File: config.mk
export PLATFORM = asap7
export DESIGN_NAME = mem_port_arbiter
export DESIGN_NICKNAME = d
export VERILOG_FILES = /design/src/rtl/mem_port_arbiter.sv
export SDC_FILE = /design/constraint.sdc
export NUM_CORES = 1
export LEC_CHECK = 0
export BUFFER_PORTS_ARGS = -buffer_cell BUFx2_ASAP7_75t_R
export CORE_ASPECT_RATIO = 0.75
export CORE_MARGIN = 0.75
export CORE_UTILIZATION = 58
export CORNER = BC
export CTS_BUF_LIST = BUFx2_ASAP7_75t_R BUFx4_ASAP7_75t_R BUFx8_ASAP7_75t_R
export DETAILED_ROUTE_END_ITERATION = 7
export PLACE_DENSITY = 0.92
export SETUP_SLACK_MARGIN = 50.0
export SLEW_MARGIN = 5
export SYNTH_ARGS = -nofsm -noshare
export SYNTH_HDL_FRONTEND = slang
export SYNTH_SLANG_ARGS = --single-unit
File: constraint.sdc
# times in ps, capacitances in fF
create_clock -name clk -period 350 [get_ports clk]
set_clock_uncertainty 15 [all_clocks]
set_input_delay 17.5 -clock clk [delete_from_list [all_inputs] [get_ports clk]]
set_output_delay 17.5 -clock clk [all_outputs]
set_load 0.5 [all_outputs]
File: src/rtl/mem_port_arbiter.sv
// Two-requester arbiter for the single 16-bit memory port: instruction fetch (read-only)
// and data port (read/write), fixed wait states, registered data, one-cycle acks.
module mem_port_arbiter #(
  parameter int WAIT_STATES   = 0,
  parameter int MAX_DP_STREAK = 4
) (
  input  logic        clk,
  input  logic        rst_n,
  input  logic        if_req,
  input  logic [15:0] if_addr,
  output logic        if_ack,
  output logic [15:0] if_rdata,
  input  logic        dp_req,
  input  logic        dp_we,
  input  logic [15:0] dp_addr,
  input  logic [15:0] dp_wdata,
  output logic        dp_ack,
  output logic [15:0] dp_rdata,
  output logic [15:0] mem_addr,
  output logic [15:0] mem_wdata,
  output logic        mem_we,
  input  logic [15:0] mem_rdata,
  output logic        stall_if,
  output logic        stall_dp
);

  localparam int CW = (WAIT_STATES > 0) ? $clog2(WAIT_STATES + 1) : 1;
  localparam logic [CW-1:0] LAST = CW'(WAIT_STATES);
  localparam logic [3:0]    SMAX = 4'(MAX_DP_STREAK);

  typedef enum logic {IDLE, ACCESS} state_t;

  state_t        state, state_nxt;
  logic [CW-1:0] wcnt;
  logic [3:0]    streak;
  logic          win_dp, op_we;
  logic          if_elig, dp_elig, grant_if, grant_dp, last;

  // A requester is masked in its own ack cycle: its req still reflects the finished access.
  always_comb begin
    if_elig   = if_req & ~if_ack;
    dp_elig   = dp_req & ~dp_ack;
    grant_if  = 1'b0;
    grant_dp  = 1'b0;
    last      = 1'b0;
    state_nxt = state;
    case (state)
      IDLE: begin
        grant_if = if_elig & (~dp_elig | (streak == SMAX));
        grant_dp = dp_elig & ~grant_if;
        if (grant_if | grant_dp) state_nxt = ACCESS;
      end
      ACCESS: begin
        last = (wcnt == LAST);
        if (last) state_nxt = IDLE;
      end
      default: state_nxt = IDLE;
    endcase
  end

  always_ff @(posedge clk or negedge rst_n) begin
    if (!rst_n) state <= IDLE;
    else        state <= state_nxt;
  end

  always_ff @(posedge clk or negedge rst_n) begin
    if (!rst_n) begin
      wcnt      <= '0;
      streak    <= '0;
      win_dp    <= 1'b0;
      op_we     <= 1'b0;
      mem_addr  <= '0;
      mem_wdata <= '0;
      mem_we    <= 1'b0;
      if_ack    <= 1'b0;
      dp_ack    <= 1'b0;
      if_rdata  <= '0;
      dp_rdata  <= '0;
    end else begin
      if_ack <= last & ~win_dp;
      dp_ack <= last & win_dp;
      mem_we <= 1'b0;
      if (grant_if | grant_dp) begin
        win_dp   <= grant_dp;
        op_we    <= grant_dp & dp_we;
        mem_addr <= grant_dp ? dp_addr : if_addr;
        if (grant_dp) mem_wdata <= dp_wdata;
        wcnt     <= '0;
        // mem_we is registered, so it is raised on the edge entering the final access cycle.
        mem_we   <= grant_dp & dp_we & (WAIT_STATES == 0);
        if (grant_dp & if_elig) begin
          if (streak != SMAX) streak <= streak + 4'd1;
        end else begin
          streak <= '0;
        end
      end else if ((state == ACCESS) && !last) begin
        wcnt   <= wcnt + CW'(1);
        mem_we <= op_we & ((wcnt + CW'(1)) == LAST);
      end
      if (last && !op_we) begin
        if (win_dp) dp_rdata <= mem_rdata;
        else        if_rdata <= mem_rdata;
      end
    end
  end

  assign stall_if = if_req & ~if_ack;
  assign stall_dp = dp_req & ~dp_ack;

endmodule
Word level (Yosys, flattened, before mapping)

Cells that the tools add are included.

Register bits after elaboration: 75
Latch bits: 0
Memory bits (writable): 0
ROM bits: 0
Bits of input ports: 69
Output and inout bits: 69
Word-level logic and storage cells: 59
Memories: 0

$add $sub $neg: 2
Multipliers: 0
Div/mod/pow operators: 0
$lt $le $gt $ge: 0
Eq/ne operators: 3
Shift operators: 0
Multiplexer cells: 13
Bitwise operators: 20
Reductions and logical operators: 9

Operator list:

| operator            | count |
|---|---|
| $mux 16             | 1 |
| $and 1x1->1         | 9 |
| $mux 1              | 9 |
| $mux 4              | 2 |
| $not 1->1           | 8 |
| $reduce_and 2->1    | 4 |
| $add 4x1->4 const B | 1 |
| $eq 4x3->1 const B  | 1 |
| $ne 4x3->1 const B  | 1 |
| $or 1x1->1          | 3 |
| $logic_and 1x1->1   | 2 |
| $logic_not 1->1     | 2 |
| $ne 2x1->1 const B  | 1 |
| $pmux 1 s2          | 1 |
| $reduce_bool 2->1   | 1 |
| $add 1x1->1 const B | 1 |

Logic depth before layout (Yosys ltp)

Gate-level depths: netlist of run 1.

Depth after elaboration: 11
Mapped depth: 6
Depth with buffers taken out: 5

Least setup slack after synthesis of run 1

Ideal clock, no wire load.

Kind: register to register
From: reg if_ack
To: reg mem_wdata[3]
Setup time: 14.6 ps
Data arrival time: 161.3 ps
Required time: 320.4 ps
Slack: 159.1 ps
Stages on the path, launching flop included: 7
Buffers on the path: 2
Period minus slack after synthesis: 190.9 ps
Path through: DFFASRHQNx1 NAND2x1 OR5x1 BUFx6f NAND2x2 BUFx6f OA21x2

Word-level cells in the longest chain between the ends: 8
Elaborated cells between the ends (all ways): 9
Classes of those cells: 2 x mux; 6 x bitwise; 1 x reduce/logical

RTL lines:

| item                           | line | text |
|---|---|---|
| from (decl)                    | 11   | `output logic if_ack,` |
| from (signal assigned)         | 80   | `if_ack <= last & ~win_dp;` |
| $not 1->1 (*)                  | 41   | `if_elig = if_req & ~if_ack;` |
| $and 1x1->1 (*)                | 41   |  |
| $and 1x1->1 (*)                | 49   | `grant_if = if_elig & (~dp_elig \| (streak == SMAX));` |
| $not 1->1                      | 50   | `grant_dp = dp_elig & ~grant_if;` |
| $and 1x1->1                    | 50   |  |
| $mux 1                         | 47   | `case (state)` |
| $or 1x1->1                     | 83   | `if (grant_if \| grant_dp) begin` |
| $reduce_and 2->1 (no line) (*) | -    |  |
| to (signal assigned)           | 87   | `if (grant_dp) mem_wdata <= dp_wdata;` |
| to (decl)                      | 20   | `output logic [15:0] mem_wdata,` |

Mark *: on every way between the ends. The rest lies on a longest branch, timed or not.
A chain may end at the register's enable or synchronous reset.

Final worst setup path of run 1

From: reg state
To: reg mem_addr[4]

Word-level cells in the longest chain between the ends: 2
Elaborated cells between the ends (all ways): 4
Classes of those cells: 3 x mux; 1 x bitwise

RTL lines:

| item                                         | line   | text |
|---|---|---|
| from (decl)                                  | 33     | `state_t state, state_nxt;` |
| from (signal assigned)                       | 63     | `else state <= state_nxt;` |
| $mux 1                                       | 47     |  |
| $mux 16 / $or 1x1->1 (equally long branches) | 86, 83 |  |
| to (signal assigned)                         | 86     | `mem_addr <= grant_dp ? dp_addr : if_addr;` |
| to (decl)                                    | 19     | `output logic [15:0] mem_addr,` |

Parallel ways exist; a longest one is shown, timed or not.

==> results of run 1 <==
==> sequential cells by signal (all words and copies together), names as in the netlist <==
| signal | count |
|---|---|
| if_rdata | 16 |
| dp_rdata | 16 |
| state | 1 |
| mem_addr | 16 |
| mem_we | 1 |
| dp_ack | 1 |
| wcnt | 1 |
| mem_wdata | 16 |
| if_ack | 1 |
| win_dp | 1 |
| streak | 4 |
| op_we | 1 |
==> placed cells by master, fill, tap and decap left out <==
cell type and n:
BUFx3 3, DFFASRHQNx1 75, OA21x2 21, OR5x1 2, OR3x1 1, AOI22x1 17
AO21x1 40, OR2x2 1, NAND3x1 1, AO22x1 16, AO21x2 9, OR4x1 1
OA211x2 1, AND2x2 1, NOR2x1 34, NAND2x1 18, INVx4 2, INVx5 2
TIEHIx1 75, BUFx2 327, AO33x2 1, INVx1 93, AO31x2 1, AND4x2 1
XNOR2x2 1, OAI21x1 1, NAND2x2 1, AND3x1 20, INVx2 2, BUFx4 9
AO32x1 3
==> cell type report <==
class	count	area (um2)	share of cell area
Clock buffer	10	0.9914	0.01200
Clock inverter	6	0.4957	0.006000
Inverter	93	4.068	0.04923
Multi-Input combinational cell	192	19.58	0.2370
Sequential cell	75	28.43	0.3441
Tap cell	60	1.750	0.02118
Tie cell	75	3.281	0.03970
Timing Repair Buffer	329	24.03	0.2908
==> worst min path at each step <==
stage | startpoint | endpoint | slack (ps) | cells past startpoint
2_1_floorplan | rst_n | dp_ack | -14 | 0
3_3_place_gp | mem_rdata[9] | if_rdata[9] | 19 | 2
3_5_place_dp | mem_rdata[0] | if_rdata[0] | 19 | 2
4_1_cts | dp_addr[6] | mem_addr[6] | -20 | 4
5_1_grt | dp_wdata[0] | mem_wdata[0] | 0.3 | 5
6_report | rst_n | if_rdata[12] | 0.8 | 2
==> routing by layer <==
metal,vias up,track usage
M5,4,0.04701
M3,623,0.3262
M6,0,0
M2,2827,0.2974
M4,120,0.04035
M1,1931,-
M7,-,0
==> report_power, final <==
part | switching, mW | leakage [nW] | internal, mW
combinational | 0.455 | 28.3 | 0.529
sequential | 0.120 | 8.81 | 0.545
clock | 0.126 | 1.09 | 0.0751
total | 0.701 | 38.2 | 1.15
==> Yosys cell counts, drive strengths merged, types with 2 or more instances <==
| library cell | instances | area, um2 |
|---|---|---|
| AND3 | 20 | 1.750 |
| AO21 | 49 | 4.418 |
| AO22 | 16 | 2.100 |
| AO32 | 3 | 0.3499 |
| AOI22 | 17 | 2.479 |
| BUF | 21 | 2.056 |
| DFFASRHQN | 75 | 28.43 |
| INV | 93 | 4.068 |
| NAND2 | 19 | 1.720 |
| NOR2 | 34 | 2.974 |
| OA21 | 21 | 2.143 |
| OR5 | 2 | 0.2333 |
==> per-stage QoR <==
step	instance area, um2	util	total power [mW]	hold WS, ps
4_1_cts	78.54	0.8717	1.744	-19.52
2_1_floorplan	57.42	-	1.224	-14.40
3_5_place_dp	67.36	0.7476	1.444	18.66
3_3_place_gp	67.36	0.7476	1.425	18.61
5_1_grt	82.62	0.9170	1.898	0.3081
6_report	82.62	0.9170	1.850	0.7970
==> cell families (layout without fill, tap and decap cells) <==
| group | after synthesis | count (layout) | share of synthesized area |
|---|---|---|---|
| flip-flops | 75 | 75 | 0.5248 |
| other | 1 | 75 | 0.0008073 |
| AND/OR/NAND/NOR | 81 | 81 | 0.1351 |
| AO/OA/AOI/OAI | 110 | 110 | 0.2234 |
| buffers and inverters | 114 | 438 | 0.1130 |
| XOR/XNOR | 1 | 1 | 0.002960 |
==> timing repair <==
| item | 4_1_cts | 5_1_grt |
|---|---|---|
| endpoints found under the hold margin | 69 | 26 |
| hold buffers | 133 | 56 |
| endpoints found under the setup margin | 0 | 0 |
==> results.sh, run 1 <==
export IMPL_status="complete, no violations"
export IMPL_ctsResizeCount=0
export IMPL_worstPathBufferInverterCount=3
export IMPL_synth_seq_cells=75
export IMPL_fmax_mhz=3638
export IMPL_core_region_area_um2=90.10
export IMPL_async_flop_share=1.000
export IMPL_grt_pass1_vias=4842
export IMPL_syn_area_per_cell_um2=0.1418
export IMPL_fin_cells=840
export IMPL_critPathCaptureType="flop"
export IMPL_grt_start_max_net_pins=76
export IMPL_gr_total_overflow=0
export IMPL_cp_common_cell="BUFx2"
export IMPL_start_kind="flop"
export IMPL_ios=138
export IMPL_reg2regPathDepth=7
export IMPL_dieHeight_um=9.870
export IMPL_area_growth_pct=52.50
export IMPL_num_rows=30
export IMPL_synthCells=382
export IMPL_cpPeakStageDelay_ps=72
export IMPL_wl_m2_um=465
export IMPL_critPathMaxFanout=24
export IMPL_power_leakage_nw=38.17
export IMPL_htree_levels=3
export IMPL_post_drt_wl_per_cell_um=2.020
export IMPL_dieArea_um2=125.0
export IMPL_ys_types=29
export IMPL_routed_via_count=5505
export IMPL_routed_wl_um=1697
export IMPL_remaining_drc_errors=0
export IMPL_dp_slack_ps=107.3
export IMPL_setup_viol=0
export IMPL_clk_latency_ps=48
export IMPL_grt_use_total=0.1460
export IMPL_numCtsBuffers=9
export IMPL_m4WireLength_um=220
export IMPL_path_clk_slew_ps=20
export IMPL_yosysWarnings=1
export IMPL_dp_hpwl_um=810.3
export IMPL_dr_first_iter_drc_count=120
export IMPL_drt_vias_per_instance=6.554
export IMPL_r2r_start="state"
export IMPL_clock_sinks=75
export IMPL_gp_congestion=0.6087
export IMPL_powerDensity_nw_per_um2=22390
export IMPL_maxSlewViolCount=0
export IMPL_tightestPinTransition_ps=272.7
export IMPL_m3_length_um=937
export IMPL_fin_nets=844
export IMPL_drive_gt1_frac=0.4910
export IMPL_period_needed_ps=274.9
export IMPL_worst_slack_ps=75.15
export IMPL_start_util=0.6013
export IMPL_cp_num_cells=7
export IMPL_rsz0062_at_grt="no"
export IMPL_worstPathRequired_ps=370
export IMPL_min_path_type="in2async"
export IMPL_setup_tns_final_ps=0
export IMPL_setup_worst_path_start="state"
export IMPL_die_w_um=12.66
export IMPL_cts_tree="built"
export IMPL_crit_path_cell_trace="BUFx3 > NAND3x1 > NOR2x1 > AO22x1 > BUFx2 > AOI22x1 > BUFx2"
export IMPL_clockBufferDepth=2
export IMPL_drv_cap=0
export IMPL_grt_pass1_wl_um=2334
export IMPL_fin_crit_sh=0.7853
export IMPL_syn_area_um2=54.18
export IMPL_postCtsSetupBuffers=0
export IMPL_max_vdd_ir_drop_uv=10830
export IMPL_timing_critical_path_to="mem_addr[4]"
export IMPL_diodes=0
export IMPL_synthFlopType="DFFASRHQNx1"
export IMPL_arrival_ps=295
export IMPL_synth_seq_area_share=0.5248
export IMPL_io_buffer_count=137
export IMPL_finalHoldViolations=0
export IMPL_root_buffer="BUFx4"
export IMPL_cp_top_family="simple AND/OR/NAND/NOR gates"
export IMPL_drtPass1Iterations=4
export IMPL_cp_slowest_cell="NAND3x1"
export IMPL_r2r_end="mem_addr[4]"
export IMPL_crit_type="reg2reg"
export IMPL_max_slew_margin=0.1477
export IMPL_dp_cells=635
export IMPL_rrSetupSlack_ps=75
export IMPL_antenna_left=0
export IMPL_nFillCells=288
(Power assumes the default switching activity.)
==> inputs of run 2 (changes only) <==
--- a/config.mk
+++ b/config.mk
@@ -5,14 +5,15 @@
 export SDC_FILE = /design/constraint.sdc
 export NUM_CORES = 1
 export LEC_CHECK = 0
+export ABC_AREA = 1
 export BUFFER_PORTS_ARGS = -buffer_cell BUFx2_ASAP7_75t_R
 export CORE_ASPECT_RATIO = 0.75
 export CORE_MARGIN = 0.75
-export CORE_UTILIZATION = 58
+export CORE_UTILIZATION = 53
 export CORNER = BC
 export CTS_BUF_LIST = BUFx2_ASAP7_75t_R BUFx4_ASAP7_75t_R BUFx8_ASAP7_75t_R
 export DETAILED_ROUTE_END_ITERATION = 7
-export PLACE_DENSITY = 0.92
+export PLACE_DENSITY = 0.86
 export SETUP_SLACK_MARGIN = 50.0
 export SLEW_MARGIN = 5
 export SYNTH_ARGS = -nofsm -noshare
==> constraint.sdc (replaced) <==
# times in ps, capacitances in fF
create_clock -name clk -period 285 [get_ports clk]
set_clock_uncertainty 15 [all_clocks]
set_input_delay 14.25 -clock clk [delete_from_list [all_inputs] [get_ports clk]]
set_output_delay 14.25 -clock clk [all_outputs]
set_load 0.5 [all_outputs]
==> run 2 against run 1 <==
Register-to-register slack got worse by 27 ps. Clock power is 17% higher. Global-route usage fell by 2.7 points. Clock-buffer cell count is 1 lower. Sequential power up 14%. Largest cell class unchanged. Combinational power rose by 18%. Die area up 6.7%. Setup slack worse by 27 ps. The flow now finishes with violations (negative hold slack). Design area is 0.79% higher.
==> results.sh, run 2 <==
export IMPL_ios=138
export IMPL_clockBufferDepth=2
export IMPL_dieHeight_um=10.19
export IMPL_synthCells=381
export IMPL_fin_crit_sh=0.8315
export IMPL_synth_commonest_cells="INVx1, DFFASRHQNx1, NOR2x1"
export IMPL_yosysMostFrequentCell="INVx1"
export IMPL_post_drt_wl_per_cell_um=1.605
export IMPL_layout_commonest_cell="BUFx2"
export IMPL_ys_types=23
export IMPL_fin_util=0.8610
export IMPL_arrival_ps=256
export IMPL_fin_nets=861
export IMPL_htree_levels=3
export IMPL_num_rows=31
export IMPL_area_growth_pct=56.07
export IMPL_diodes=0
export IMPL_dp_hpwl_um=772.8
export IMPL_drt_vias_per_instance=5.807
export IMPL_grt_pass1_wl_um=1989
export IMPL_io_buffer_count=137
export IMPL_setup_viol=0
export IMPL_clock_sinks=75
export IMPL_nFillCells=391
export IMPL_core_region_area_um2=96.72
export IMPL_dpl_cell_area_um2=67.20
export IMPL_synth_seq_cells=75
export IMPL_yosysWarnings=1
export IMPL_fmax_mhz=4220
export IMPL_synth_area_leader_cell="DFFASRHQNx1"
export IMPL_gp_congestion=0.6090
export IMPL_finalHoldViolations=1
export IMPL_start_kind="flop"
export IMPL_routed_wl_um=1379
export IMPL_rrSetupSlack_ps=48
export IMPL_root_buffer="BUFx4"
export IMPL_path_clk_slew_ps=19
export IMPL_whs_ps=-0.05554
export IMPL_drtPass1Iterations=4
export IMPL_synthFlopType="DFFASRHQNx1"
export IMPL_setup_tns_final_ps=0
export IMPL_failed_checks="negative hold slack"
export IMPL_cts_tree="built"
export IMPL_synth_top_cell_area_share=0.5328
export IMPL_rsz0062_at_grt="no"
export IMPL_gr_total_overflow=0
export IMPL_dieArea_um2=133.3
export IMPL_critPathCaptureType="flop"
export IMPL_power_leakage_nw=37.40
export IMPL_min_path_type="in2reg"
export IMPL_syn_area_per_cell_um2=0.1401
export IMPL_dp_slack_ps=82.90
export IMPL_grt_pass1_vias=4516
export IMPL_grt_start_max_net_pins=49
export IMPL_die_w_um=13.09
export IMPL_max_vdd_ir_drop_uv=6589
export IMPL_synth_seq_area_share=0.5328
export IMPL_clk_latency_ps=47
export IMPL_grt_use_total=0.1194
export IMPL_remaining_drc_errors=0
export IMPL_synth_area_top_cells="DFFASRHQNx1, NOR2x1, OAI21x1"
export IMPL_final_area_um2=83.28
export IMPL_syn_area_um2=53.36
export IMPL_worstPathRequired_ps=304
export IMPL_dr_first_iter_drc_count=58
export IMPL_critPathMaxFanout=45
export IMPL_period_needed_ps=237.0
export IMPL_status="finished, violations left"
export IMPL_antenna_left=0
export IMPL_async_flop_share=1.000
export IMPL_tightestPinTransition_ps=121.0
export IMPL_routed_via_count=4988
export IMPL_maxSlewViolCount=0
export IMPL_powerDensity_nw_per_um2=25810
export IMPL_numCtsBuffers=9
export IMPL_drv_cap=0
export IMPL_drive_gt1_frac=0.4680
export IMPL_max_slew_margin=0.6219
export IMPL_postCtsSetupBuffers=0
export IMPL_final_cell_mix="BUFx2, INVx1, DFFASRHQNx1, TIEHIx1, NOR2x1"
export IMPL_worst_slack_ps=48.02
export IMPL_crit_type="reg2reg"
export IMPL_start_util=0.5517
==> run 2: cell count changes in the layout (fill, tap and decap cells not counted), sizes merged, moves of 2 or more <==
cell	before	now
AND3	20	3
AO22	16	0
AO32	3	0
AOI22	17	0
BUF	339	350
INV	99	102
NAND2	19	28
NOR2	34	68
OA21	21	0
OAI21	1	37
OAI22	0	2
OR5	2	0
XOR2	0	2
==> run 2: final timing paths <==
path | end | from | cells past startpoint
worst max-delay path | mem_addr[11] | streak[2] | 8
worst min-delay path | mem_wdata[3] | dp_wdata[3] | 5
worst max register to register | mem_addr[11] | streak[2] | 8
worst min register to register | if_ack | win_dp | 1
max in group asynchronous | if_rdata[1] | rst_n | 5
min in group asynchronous | dp_ack | rst_n | 5
==> run 2: per-layer routing <==
layer / wire length (um) / track usage / vias to the layer above / part of all wire
M1: - / - / 1877 / -
M3: 734 / 0.2677 / 414 / 0.53
M4: 138 / 0.03903 / 111 / 0.10
M7: 0 / 0 / - / 0
M6: 0 / 0 / 0 / 0
M5: 91 / 0.04804 / 0 / 0.066
M2: 414 / 0.2270 / 2586 / 0.30
==> run 2: layout make-up <==
cell class                 count  area (um2)  share of cell area
sequential                    75       28.43              0.3414
timing repair buffer         341       25.09              0.3013
multi-input combinational    195       18.97              0.2278
inverter                      95       4.257             0.05112
tie                           75       3.281             0.03939
tap                           62       1.808             0.02171
clock buffer                   9      0.9185             0.01103
clock inverter                 7      0.5249            0.006303
==> run 2: through the flow <==
step / total power, mW / instances
final: 2.150 / 859
after global routing: 2.221 / 859
after CTS: 2.097 / 793
after detailed placement: 1.709 / 643
after global placement: 1.691 / 643
after floorplan: 1.454 / 455
==> run 2: logic make-up after synthesis <==
group / Yosys count / synth area share
buffers and inverters: 110 / 0.1109
AND/OR/NAND/NOR: 104 / 0.1806
AO/OA/AOI/OAI: 89 / 0.1689
flip-flops: 75 / 0.5328
XOR/XNOR: 2 / 0.006011
other: 1 / 0.0008197
==> run 2: repair_timing <==
item	in CTS	in global routing
gates resized for setup	0	2
hold buffers	134	66
hold endpoints to repair	98	53
endpoints found under the setup margin	0	10
==> run 2: worst max-delay path: stages, from the launching register on <==
cell and delay [ps]:
DFFASRHQNx1 54, INVx4 10, NAND2x2 11, NOR2x1 10, AOI21x1 23, BUFx8 36
OAI21x1 16, OAI21x1 11, BUFx2 14
==> run 2: report_power, final <==
group          internal [mW]  leakage, nW  switching (mW)
combinational          0.571         27.8           0.590
clock                 0.0878         1.04           0.147
sequential             0.658         8.54          0.0968
total                   1.32         37.4           0.833
==> inputs of run 3 (changes only) <==
==> constraint.sdc (replaced) <==
# times in ps, capacitances in fF
create_clock -name clk -period 224 [get_ports clk]
set_clock_uncertainty 15 [all_clocks]
set_input_delay 11.2 -clock clk [delete_from_list [all_inputs] [get_ports clk]]
set_output_delay 11.2 -clock clk [all_outputs]
set_load 0.5 [all_outputs]
==> run 3 against run 2 <==
The run now ends clean. Register-to-register slack lost 16 ps. Hold slack gained 0.30 ps. Via count grew 13%. Largest power group unchanged. Flip-flop and latch count is the same. Clock-buffer cell count is the same. Cell count grew 7.7%. Design area grew 8.4%. Critical path depth shrank 1. Maximum frequency grew 24%. Clock power grew 30%.
==> results.sh, run 3 (synthesis results as in run 2) <==
export IMPL_status="complete, no violations"
export IMPL_tightestPinTransition_ps=119.2
export IMPL_drv_cap=0
export IMPL_fin_nets=928
export IMPL_maxSlewViolCount=0
export IMPL_root_buffer="BUFx4"
export IMPL_start_kind="flop"
export IMPL_num_rows=31
export IMPL_dieArea_um2=133.3
export IMPL_gp_congestion=0.5900
export IMPL_final_area_um2=90.31
export IMPL_grt_use_total=0.1294
export IMPL_post_drt_wl_per_cell_um=1.955
export IMPL_seqPwrFrac=0.338
export IMPL_drt_vias_per_instance=6.081
export IMPL_min_path_type="in2reg"
export IMPL_routed_via_count=5625
export IMPL_routed_wl_um=1808
export IMPL_layout_commonest_cell="BUFx2"
export IMPL_core_region_area_um2=96.72
export IMPL_fmax_mhz=5215
export IMPL_clock_sinks=75
export IMPL_grt_pass1_wl_um=2156
export IMPL_gr_total_overflow=0
export IMPL_clk_latency_ps=47
export IMPL_dieHeight_um=10.19
export IMPL_start_util=0.5517
export IMPL_ios=138
export IMPL_p_total_mw=2.842
export IMPL_min_delay_path_depth=6
export IMPL_worst_slack_ps=32.25
export IMPL_critPathCaptureType="flop"
export IMPL_max_slew_margin=0.6275
export IMPL_area_growth_pct=69.23
export IMPL_cts_tree="built"
export IMPL_powerDensity_nw_per_um2=31470
export IMPL_finalHoldViolations=0
export IMPL_final_cell_mix="BUFx2, INVx1, DFFASRHQNx1, TIEHIx1, NOR2x1"
export IMPL_grt_start_max_net_pins=34
export IMPL_die_w_um=13.09
export IMPL_arrival_ps=219
export IMPL_antenna_left=0
export IMPL_power_leakage_nw=43.51
export IMPL_htree_levels=3
export IMPL_diodes=0
export IMPL_power_net_switching_mw=1.146
export IMPL_reg2regPathDepth=7
export IMPL_drive_gt1_frac=0.5203
export IMPL_clockBufferDepth=2
export IMPL_drtPass1Iterations=4
export IMPL_grt_pass1_vias=4804
export IMPL_dr_first_iter_drc_count=109
export IMPL_crit_type="reg2reg"
export IMPL_fin_crit_sh=0.8560
export IMPL_dp_slack_ps=22.24
export IMPL_switching_share=0.4033
export IMPL_period_needed_ps=191.8
export IMPL_setup_viol=0
export IMPL_comb_power_share=0.554
export IMPL_max_vdd_ir_drop_uv=8640
export IMPL_io_buffer_count=137
export IMPL_worstPathRequired_ps=252
export IMPL_setup_tns_final_ps=0
export IMPL_intPower_mw=1.696
export IMPL_dpl_cell_area_um2=68.22
export IMPL_rsz0062_at_grt="yes"
export IMPL_critPathMaxFanout=16
export IMPL_numCtsBuffers=9
export IMPL_power_frac_clock=0.107
export IMPL_remaining_drc_errors=0
export IMPL_path_clk_slew_ps=20
export IMPL_dp_hpwl_um=812.1
## run 3: cell count changes in the layout (fill, tap and decap cells not counted), sizes merged
cell | previous run | this run
BUF | 350 | 417
INV | 102 | 101
## run 3: critical path: stages, from the launching register on
cell and delay (ps):
DFFASRHQNx1 54, NAND2x1 19, NOR2x1 14, AOI21x1 14, BUFx6f 19, BUFx12f 18
NOR2x1 10, AO21x1 19
## run 3: layout make-up
| cell class | count | area, um2 |
|---|---|---|
| Timing Repair Buffer | 408 | 31.39 |
| Sequential cell | 75 | 28.43 |
| Multi-Input combinational cell | 195 | 19.67 |
| Fill cell | 264 | 6.415 |
| Inverter | 95 | 4.301 |
| Tie cell | 75 | 3.281 |
| Tap cell | 62 | 1.808 |
| Clock buffer | 9 | 0.9185 |
| Clock inverter | 6 | 0.5103 |
## run 3: routing by layer
metal / global-route usage / routed length (um) / up-vias
M3: 0.2961 / 998 / 610
M5: 0.03653 / 122 / 0
M4: 0.03411 / 226 / 127
M7: 0 / 0 / -
M1: - / - / 2010
M6: 0 / 0 / 0
M2: 0.2604 / 461 / 2878
## run 3: power groups by stage
stage	clock [mW]	combinational, mW	sequential (mW)
global placement	0	1.24	0.961
finish	0.305	1.58	0.961
floorplan	0	0.936	0.953
detailed placement	0	1.26	0.967
global route	0.316	1.63	0.971
CTS	0.302	1.44	0.949
## run 3: final timing paths
check	end	startpoint	slack [ps]
setup / recovery	mem_wdata[0]	streak[1]	32
setup reg to reg	mem_wdata[0]	streak[1]	32
hold reg to reg	if_rdata[4]	if_rdata[4]	33
hold / removal	dp_rdata[1]	mem_rdata[1]	0.2
max in group asynchronous	if_rdata[6]	rst_n	136
min in group asynchronous	if_rdata[13]	rst_n	11
## run 3: metrics by stage
stage | cells | utilization | hold WS (ps)
after floorplan | 455 | - | -20.70
after global placement | 648 | 0.7053 | 10.50
after detailed placement | 648 | 0.7053 | 10.60
after CTS | 815 | 0.8464 | -37.65
after global routing | 925 | 0.9337 | 0.5244
final | 925 | 0.9337 | 0.2460
## run 3: timing repair
item	in CTS	in global routing
setup endpoints to repair	70	70
setup buffers	10	0
hold buffers	137	109
endpoints found under the hold margin	104	32
pin swaps	4	1
resized for setup	24	8
cloned	5	1
